### src/rtl/mru_pkg.sv
// Shared definitions for the MRU unique-value encoder/decoder pair.
// Holds default sizes, the code type enum and the code struct.
package mru_pkg;

  localparam int DEFAULT_DATA_W = 8;
  localparam int DEFAULT_DEPTH  = 4;
  localparam int DEFAULT_IDX_W  = $clog2(DEFAULT_DEPTH);

  typedef enum logic {
    CODE_LITERAL = 1'b0,
    CODE_HIT     = 1'b1
  } code_type_e;

  typedef struct packed {
    logic                      hit;
    logic [DEFAULT_IDX_W-1:0]  index;
    logic [DEFAULT_DATA_W-1:0] literal;
  } mru_code_t;

  function automatic code_type_e code_type_of(input logic hit);
    return hit ? CODE_HIT : CODE_LITERAL;
  endfunction

endpackage

### src/rtl/mru_table.sv
// DEPTH-entry move-to-front table with valid bits and a value match port.
// Shared between the MRU encoder and decoder so both sides evolve identically.
module mru_table
  import mru_pkg::*;
#(
  parameter int DATA_W = DEFAULT_DATA_W,
  parameter int DEPTH  = DEFAULT_DEPTH,
  parameter int IDX_W  = $clog2(DEPTH)
) (
  input  logic              clk,
  input  logic              rst_n,
  input  logic              clear,
  input  logic              update_en,
  input  logic              insert,
  input  logic [IDX_W-1:0]  slot,
  input  logic [DATA_W-1:0] value,
  output logic [DATA_W-1:0] read_data,
  output logic              read_valid,
  output logic              match_hit,
  output logic [IDX_W-1:0]  match_slot
);

  logic [DATA_W-1:0] entry_reg [DEPTH];
  logic [DEPTH-1:0]  valid_reg;
  logic [DEPTH-1:0]  match_vec;

  genvar gi;
  generate
    for (gi = 0; gi < DEPTH; gi++) begin : g_match
      assign match_vec[gi] = valid_reg[gi] && (entry_reg[gi] == value);
    end
  endgenerate

  assign match_hit = |match_vec;

  always_comb begin
    match_slot = '0;
    for (int i = 0; i < DEPTH; i++) begin
      if (match_vec[i]) match_slot = IDX_W'(i);
    end
  end

  // Slots beyond DEPTH (non-power-of-2 tables) read back as invalid.
  always_comb begin
    read_data  = '0;
    read_valid = 1'b0;
    for (int i = 0; i < DEPTH; i++) begin
      if (slot == IDX_W'(i)) begin
        read_data  = entry_reg[i];
        read_valid = valid_reg[i];
      end
    end
  end

  always_ff @(posedge clk or negedge rst_n) begin
    if (!rst_n) begin
      valid_reg <= '0;
      for (int i = 0; i < DEPTH; i++) entry_reg[i] <= '0;
    end else if (clear) begin
      valid_reg <= '0;
    end else if (update_en) begin
      entry_reg[0] <= insert ? value : read_data;
      for (int i = 1; i < DEPTH; i++) begin
        if (insert || (IDX_W'(i) <= slot)) entry_reg[i] <= entry_reg[i-1];
      end
      if (insert) valid_reg <= {valid_reg[DEPTH-2:0], 1'b1};
    end
  end

endmodule

### src/rtl/mru_decoder.sv
// Receive-side MRU decoder: turns literal/hit codes back into data values,
// keeping a mirror of the encoder's move-to-front table.
module mru_decoder
  import mru_pkg::*;
#(
  parameter  int DATA_W = DEFAULT_DATA_W,
  parameter  int DEPTH  = DEFAULT_DEPTH,
  localparam int IDX_W  = $clog2(DEPTH)
) (
  input  logic              clk_in,
  input  logic              reset_n_in,
  input  logic              clear_in,
  input  logic              in_valid,
  output logic              in_ready,
  input  logic              in_hit,
  input  logic [IDX_W-1:0]  in_index,
  input  logic [DATA_W-1:0] in_literal,
  output logic              out_valid,
  input  logic              out_ready,
  output logic [DATA_W-1:0] out_data,
  output logic              err_out
);

  code_type_e        code_type;
  logic              accept;
  logic              produce;
  logic              table_insert;
  logic [IDX_W-1:0]  table_slot;
  logic [DATA_W-1:0] read_data;
  logic              read_valid;
  logic              match_hit;
  logic [IDX_W-1:0]  match_slot;
  logic [DATA_W-1:0] result;

  logic              out_valid_reg;
  logic [DATA_W-1:0] out_data_reg;
  logic              err_reg;

  assign code_type = code_type_of(in_hit);
  assign in_ready  = !clear_in && (!out_valid_reg || out_ready);
  assign accept    = in_valid && in_ready;

  // A literal already in the table is handled exactly like a hit on its slot.
  assign table_insert = (code_type == CODE_LITERAL) && !match_hit;
  assign table_slot   = (code_type == CODE_HIT) ? in_index : match_slot;
  assign produce      = accept && (table_insert || read_valid);
  assign result       = table_insert ? in_literal : read_data;

  mru_table #(
    .DATA_W (DATA_W),
    .DEPTH  (DEPTH),
    .IDX_W  (IDX_W)
  ) u_table (
    .clk        (clk_in),
    .rst_n      (reset_n_in),
    .clear      (clear_in),
    .update_en  (produce),
    .insert     (table_insert),
    .slot       (table_slot),
    .value      (in_literal),
    .read_data  (read_data),
    .read_valid (read_valid),
    .match_hit  (match_hit),
    .match_slot (match_slot)
  );

  always_ff @(posedge clk_in or negedge reset_n_in) begin
    if (!reset_n_in) begin
      out_valid_reg <= 1'b0;
      out_data_reg  <= '0;
      err_reg       <= 1'b0;
    end else begin
      err_reg <= accept && (code_type == CODE_HIT) && !read_valid;
      if (produce) begin
        out_valid_reg <= 1'b1;
        out_data_reg  <= result;
      end else if (out_ready) begin
        out_valid_reg <= 1'b0;
      end
    end
  end

  assign out_valid = out_valid_reg;
  assign out_data  = out_data_reg;
  assign err_out   = err_reg;

endmodule

### config.mk
export PLATFORM = ihp-sg13g2
export DESIGN_NAME = mru_decoder
export DESIGN_NICKNAME = d
export VERILOG_FILES = /design/src/rtl/mru_pkg.sv /design/src/rtl/mru_table.sv /design/src/rtl/mru_decoder.sv
export SDC_FILE = /design/constraint.sdc
export NUM_CORES = 1
export LEC_CHECK = 0
export ABC_AREA = 1
export BUFFER_PORTS_ARGS = -buffer_cell sg13g2_buf_4
export CAP_MARGIN = 20
export CORE_MARGIN = 20
export CORE_UTILIZATION = 53
export DETAILED_ROUTE_END_ITERATION = 6
export MAX_ROUTING_LAYER = Metal4
export PLACE_DENSITY_LB_ADDON = 0.08
export SLEW_MARGIN = 10
export SYNTH_ARGS = -nofsm -noshare
export SYNTH_HDL_FRONTEND = slang
export SYNTH_SLANG_ARGS = --single-unit
### constraint.sdc
create_clock -name clk_in -period 1.4 [get_ports clk_in]
set_input_delay 0.14 -clock clk_in [delete_from_list [all_inputs] [get_ports clk_in]]
set_output_delay 0.14 -clock clk_in [all_outputs]
set_load 0.01 [all_outputs]
* Word-level counts from Yosys, hierarchy flattened
Cells that the tools add are included.
** Word-level totals
- Bits of input ports :: 16
- Logic and storage cells :: 68
- Flip-flop bits (word level) :: 46
** Cells by class
- Bitwise logic cells :: 2
- Equal/unequal tests :: 7
- Magnitude comparators :: 3
- Multiplexer cells :: 19
- Reductions and logical operators :: 29
** Operator list (number)
- $mux 8 :: 5
- $eq 8x8->1 :: 4
- $mux 4 :: 3
- $logic_and 1x1->1 :: 10
- $reduce_and 3->1 :: 3
- $mux 1 :: 8
- $mux 2 :: 3
- $reduce_bool 2->1 :: 3
- $logic_or 1x1->1 :: 5
- $eq 2x2->1 const B :: 2
- $le 2x2->1 const A :: 2
- $logic_not 1->1 :: 4
- $reduce_and 2->1 :: 2
- $reduce_or 4->1 :: 1
- $eq 2x1->1 const B :: 1
- $le 1x2->1 const A :: 1
- $logic_not 2->1 :: 1
- $not 1->1 :: 2

* Longest topological paths before layout
- Depth in word-level cells :: 15
- Gate-level depth with buffers :: 19
- Mapped depth without buffers :: 18

* Hierarchy
A second synthesis with hierarchy kept.
** Unflattened totals
- Cell total of the unflattened synthesis :: 353
- Area, all modules :: 4968.7 sq um
** By module, submodules not included
- mru_table :: times used 1, cells an instance 275, sequential area each 1763.6 sq um, area an instance 3934.5 sq um
- mru_decoder :: times used 1, cells an instance 78, sequential area each 489.9 sq um, area an instance 1034.2 sq um

* Worst setup path after synthesis
Ideal clock, no wire load.
- Path type :: register to register
- From :: register u_table.entry_reg[10] in the netlist's numbering
- To :: register u_table.entry_reg[20] in the netlist's numbering
- Setup slack :: -0.076 ns
- Stages on the path, launching flop included :: 18
- Clock period less this slack :: 1.476 ns
- Arrival :: 1.358 ns
- Data required time :: 1.282 ns
- Path through :: dfrbpq_1 inv_4 nand2_2 nand2_1 nor3_1 nand3_1 nand3_1 nand2_2 nor2_2 nand2_2 nand2_1 nor2_1 nand2_2 buf_8 nand3_1 buf_4 nand2_2 nand2_2
** Between the ends
- Longest elaborated chain between the ends :: 13
- Elaborated cells between the ends (all ways) :: 21
- Classes of those cells :: order compare: 1; eq/ne: 4; mux: 7; reduce/logical: 9
** Ends and longest elaborated chain
- start, declared :: line mru_table.sv:23 : logic [DATA_W-1:0] entry_reg [DEPTH];
- start signal, assigned by index :: line mru_table.sv:64 : if (insert || (IDX_W'(i) <= slot)) entry_reg[i] <= entry_reg[i-1];
- $eq 8x8->1 * :: line mru_table.sv:30 : assign match_vec[gi] = valid_reg[gi] && (entry_reg[gi] == value);
- $logic_and 1x1->1 * :: line mru_table.sv:30
- $mux 2 (2 in a row) :: line mru_table.sv:39 : if (match_vec[i]) match_slot = IDX_W'(i);
- $mux 2 :: line mru_decoder.sv:45 : assign table_slot = (code_type == CODE_HIT) ? in_index : match_slot;
- $logic_not 2->1 :: line mru_table.sv:48 : if (slot == IDX_W'(i)) begin
- $mux 1 (4 in a row) :: line mru_table.sv:48
- $logic_or 1x1->1 :: line mru_decoder.sv:46 : assign produce = accept && (table_insert || read_valid);
- $logic_and 1x1->1 :: line mru_decoder.sv:46
- $reduce_and 3->1 (no line) *
Every way passes the cells marked *; elsewhere a longest branch is shown, timed or not.
A chain may end at the register's enable or synchronous reset.

* Worst setup path after layout
- From :: register u_table.entry_reg[13] in the netlist's numbering
- To :: register u_table.entry_reg[14] in the netlist's numbering
The elaborated chain is that of the path after synthesis.

==> run metrics <==
slowest CP cell dfrbpq_2; Port Buffers 26; Syn Area/Cell 12.9 µm²; Critical Path RT 1.51 ns; CP Max Fanout 8; final WL 11.5 mm; Final Critical Period 1.63 ns; maxcap violations 0; Yosys top cell area share 39.4%; CTS tree done; initial core utilization 55.3%; Max Fclk 614 MHz; Final Max Tran Viols 0; WHS 0.0836 ns; DPL Wire Length 9.25 mm; Area contributors post-synth dfrbpq_1 39%, nand2_1 18%, nand2_2 6.5%, nand4_1 5.8%, nor2_1 4.0%; logic gate share of total power 31.0%; setup violators final 34; layout cell share with drive strength beyond 1 35.9%; Crit path top cell by count nand2_2; vias in the first global route 2793; Non-Filler Instances 499; Power, Total 0.00372 W; first-pass iteration count of the detailed router 4; Yosys top cell by area dfrbpq_1; Fin. Hold Viols 0; Syn Nets 381; routability cong. 0.580; actual slew at the worst max-slew pin 0.229 ns; register share of total power 54.3%; unrepaired setup endpoints after global routing true; unique cell type count in the Yosys netlist 25; num ports 27; Clock transition at path regs 0.04 ns; CP startpoint kind flop; status complete, but fails checks; fin crit share 116%; Cell Pwr Density 585 nW/µm²; Leakage Power 184 nW; Yosys warnings 1; # rows 24; Slew HR 90.9%; Mapped Cells 365; vias 2842; total routing usage reported by global routing 12.7%; Worst Skew 0.00981 ns; final instance area 6360 µm²; WS Path Type reg2reg; Placed Cells 473; worst hold-check path type in2reg; diode count 0; DR WL Metal4 643 µm; clock power share 14.7%; worst skew pair latency 0.24 ns; synthesis-to-finish area growth 34.7%; CP max stage delay 0.20 ns; drt drc 0; CP endpoint kind flop; WL/cell 23.1 µm; TritonCTS Buffers 9; layout net count 510; grt total ovfl 0; Metal2 Routed Length 5.83 mm; die height 134 µm; largest net degree at the start of global routing 9; initial antenna violation count 0; Max Root-Sink Buffers 2; htree depth 3; Net Sw Power 0.00101 W; Internal 0.00271 W; DR iter-0 viols 223; Metal3 wire length 5.03 mm; delay-heaviest family, CP simple AND/OR/NAND/NOR gates; Critical Path, Cell by Cell xnor2_1, nand2_1, nor2_2, nand3_1, buf_1, nand2_2, nand2_2, nand2_2, nand3_1, nand2_2, nor2_2, nand2_2, buf_8, nand3_1, buf_8, nand2_2, nand2_2; worst setup margin -0.228 ns; num tapcells 0; CTS root buffer buf_4; Routed Antenna Nets 0; chip width 134 µm; die area 18100 µm²; Largest register FFs 30; Seq/Total Area, Yosys 39.4%; Arrival @ worst endpoint 1.74 ns; DP Area 5840 µm²; via-per-instance ratio 5.70; Post-Syn Area 4720 µm²; FF+latch count, synth 38; first-pass GRT wire length 17.9 mm; max-fanout violation count 0; failing checks setup timing; WP buf/inv 3; Sw Ratio 27.2%; TritonCTS Sinks 38; core box area 8530 µm²; total negative slack -6.69 ns; worst vdd ir 10.3 mV
-- layout make-up --
cell class                 instances  area, µm²
multi-input combinational        280       2690
fill                             393       2170
sequential                        38       1890
timing repair buffer             135       1400
inverter                          30        198
clock buffer                      14        167
clock inverter                     2       10.9
-- kinds of logic (layout without fill, tap and decap cells) --
family,after synthesis,count (layout),synth area share (%)
DFF,38,38,39.4
and+or+nand+nor,237,237,42.4
xor gates and xnor gates,13,13,4.00
buffers and inverters,47,181,8.11
AOI/OAI and AO/OA,30,30,6.11
-- cell usage after synthesis (all sizes together) --
cell type / n
a21o: 1
a21oi: 17
a221oi: 1
a22oi: 4
buf: 17
dfrbpq: 38
inv: 30
nand2: 145
nand2b: 6
nand3: 16
nand4: 25
nor2: 30
nor2b: 12
nor3: 3
o21ai: 7
xnor2: 11
xor2: 2
-- power by group through the flow --
stage	Clock [W]	Combinational (W)	Sequential, W
global placement	0	0.00103	0.00203
CTS	0.000551	0.00109	0.00202
floorplan	0	0.000543	0.00205
detailed placement	0	0.00105	0.00203
finish	0.000548	0.00115	0.00202
global route	0.000593	0.00125	0.00204
-- cell usage in the layout, fill, tap and decap left out, drive strengths merged --
cell type,n
dfrbpq,38
nand4,25
inv,32
o21ai,7
a21oi,17
xnor2,11
xor2,2
a21o,1
buf,149
nor2,30
nand3,16
nor3,3
a22oi,4
nand2b,6
a221oi,1
nand2,145
nor2b,12
-- final timing paths --
| path | start | endpoint | depth (start not counted) | slack [ns] |
|---|---|---|---|---|
| setup / recovery | u_table.entry_reg[13] | u_table.entry_reg[14] | 17 | -0.23 |
| hold / removal | in_valid | err_out | 3 | 0.08 |
| setup reg to reg | u_table.entry_reg[13] | u_table.entry_reg[14] | 17 | -0.23 |
| hold reg to reg | u_table.valid_reg[0] | u_table.valid_reg[1] | 2 | 0.33 |
| max in group asynchronous | reset_n_in | u_table.valid_reg[2] | 3 | 0.84 |
| min in group asynchronous | reset_n_in | u_table.entry_reg[22] | 1 | 0.12 |
-- stage by stage --
stage | setup slack [ns] | util [%]
after floorplan | -0.0700 | -
after global placement | -0.158 | 68.5
after detailed placement | -0.211 | 68.5
after CTS | -0.145 | 72.7
after global routing | -0.336 | 74.5
final | -0.228 | 74.5
-- per-layer routing --
metal	part of all wire (%)	vias up	GRT usage (%)
Metal1	-	1466	-
Metal2	51	1258	23.3
Metal3	44	118	14.2
Metal4	5.6	0	0.133
Metal5	0	-	-
-- worst reg2reg max path: stages, from the launching register on --
cell,delay (ns)
dfrbpq_2,0.20
xnor2_1,0.09
nand2_1,0.09
nor2_2,0.06
nand3_1,0.14
buf_1,0.11
nand2_2,0.04
nand2_2,0.05
nand2_2,0.06
nand3_1,0.12
nand2_2,0.06
nor2_2,0.04
nand2_2,0.06
buf_8,0.09
nand3_1,0.10
buf_8,0.12
nand2_2,0.04
nand2_2,0.05
-- repair_timing --
action,in CTS,in global routing
setup buffers,8,3
endpoints found under the setup margin,34,35
hold buffers,0,0
pin swaps,8,21
gates resized for setup,30,34
(Power assumes the default switching activity.)
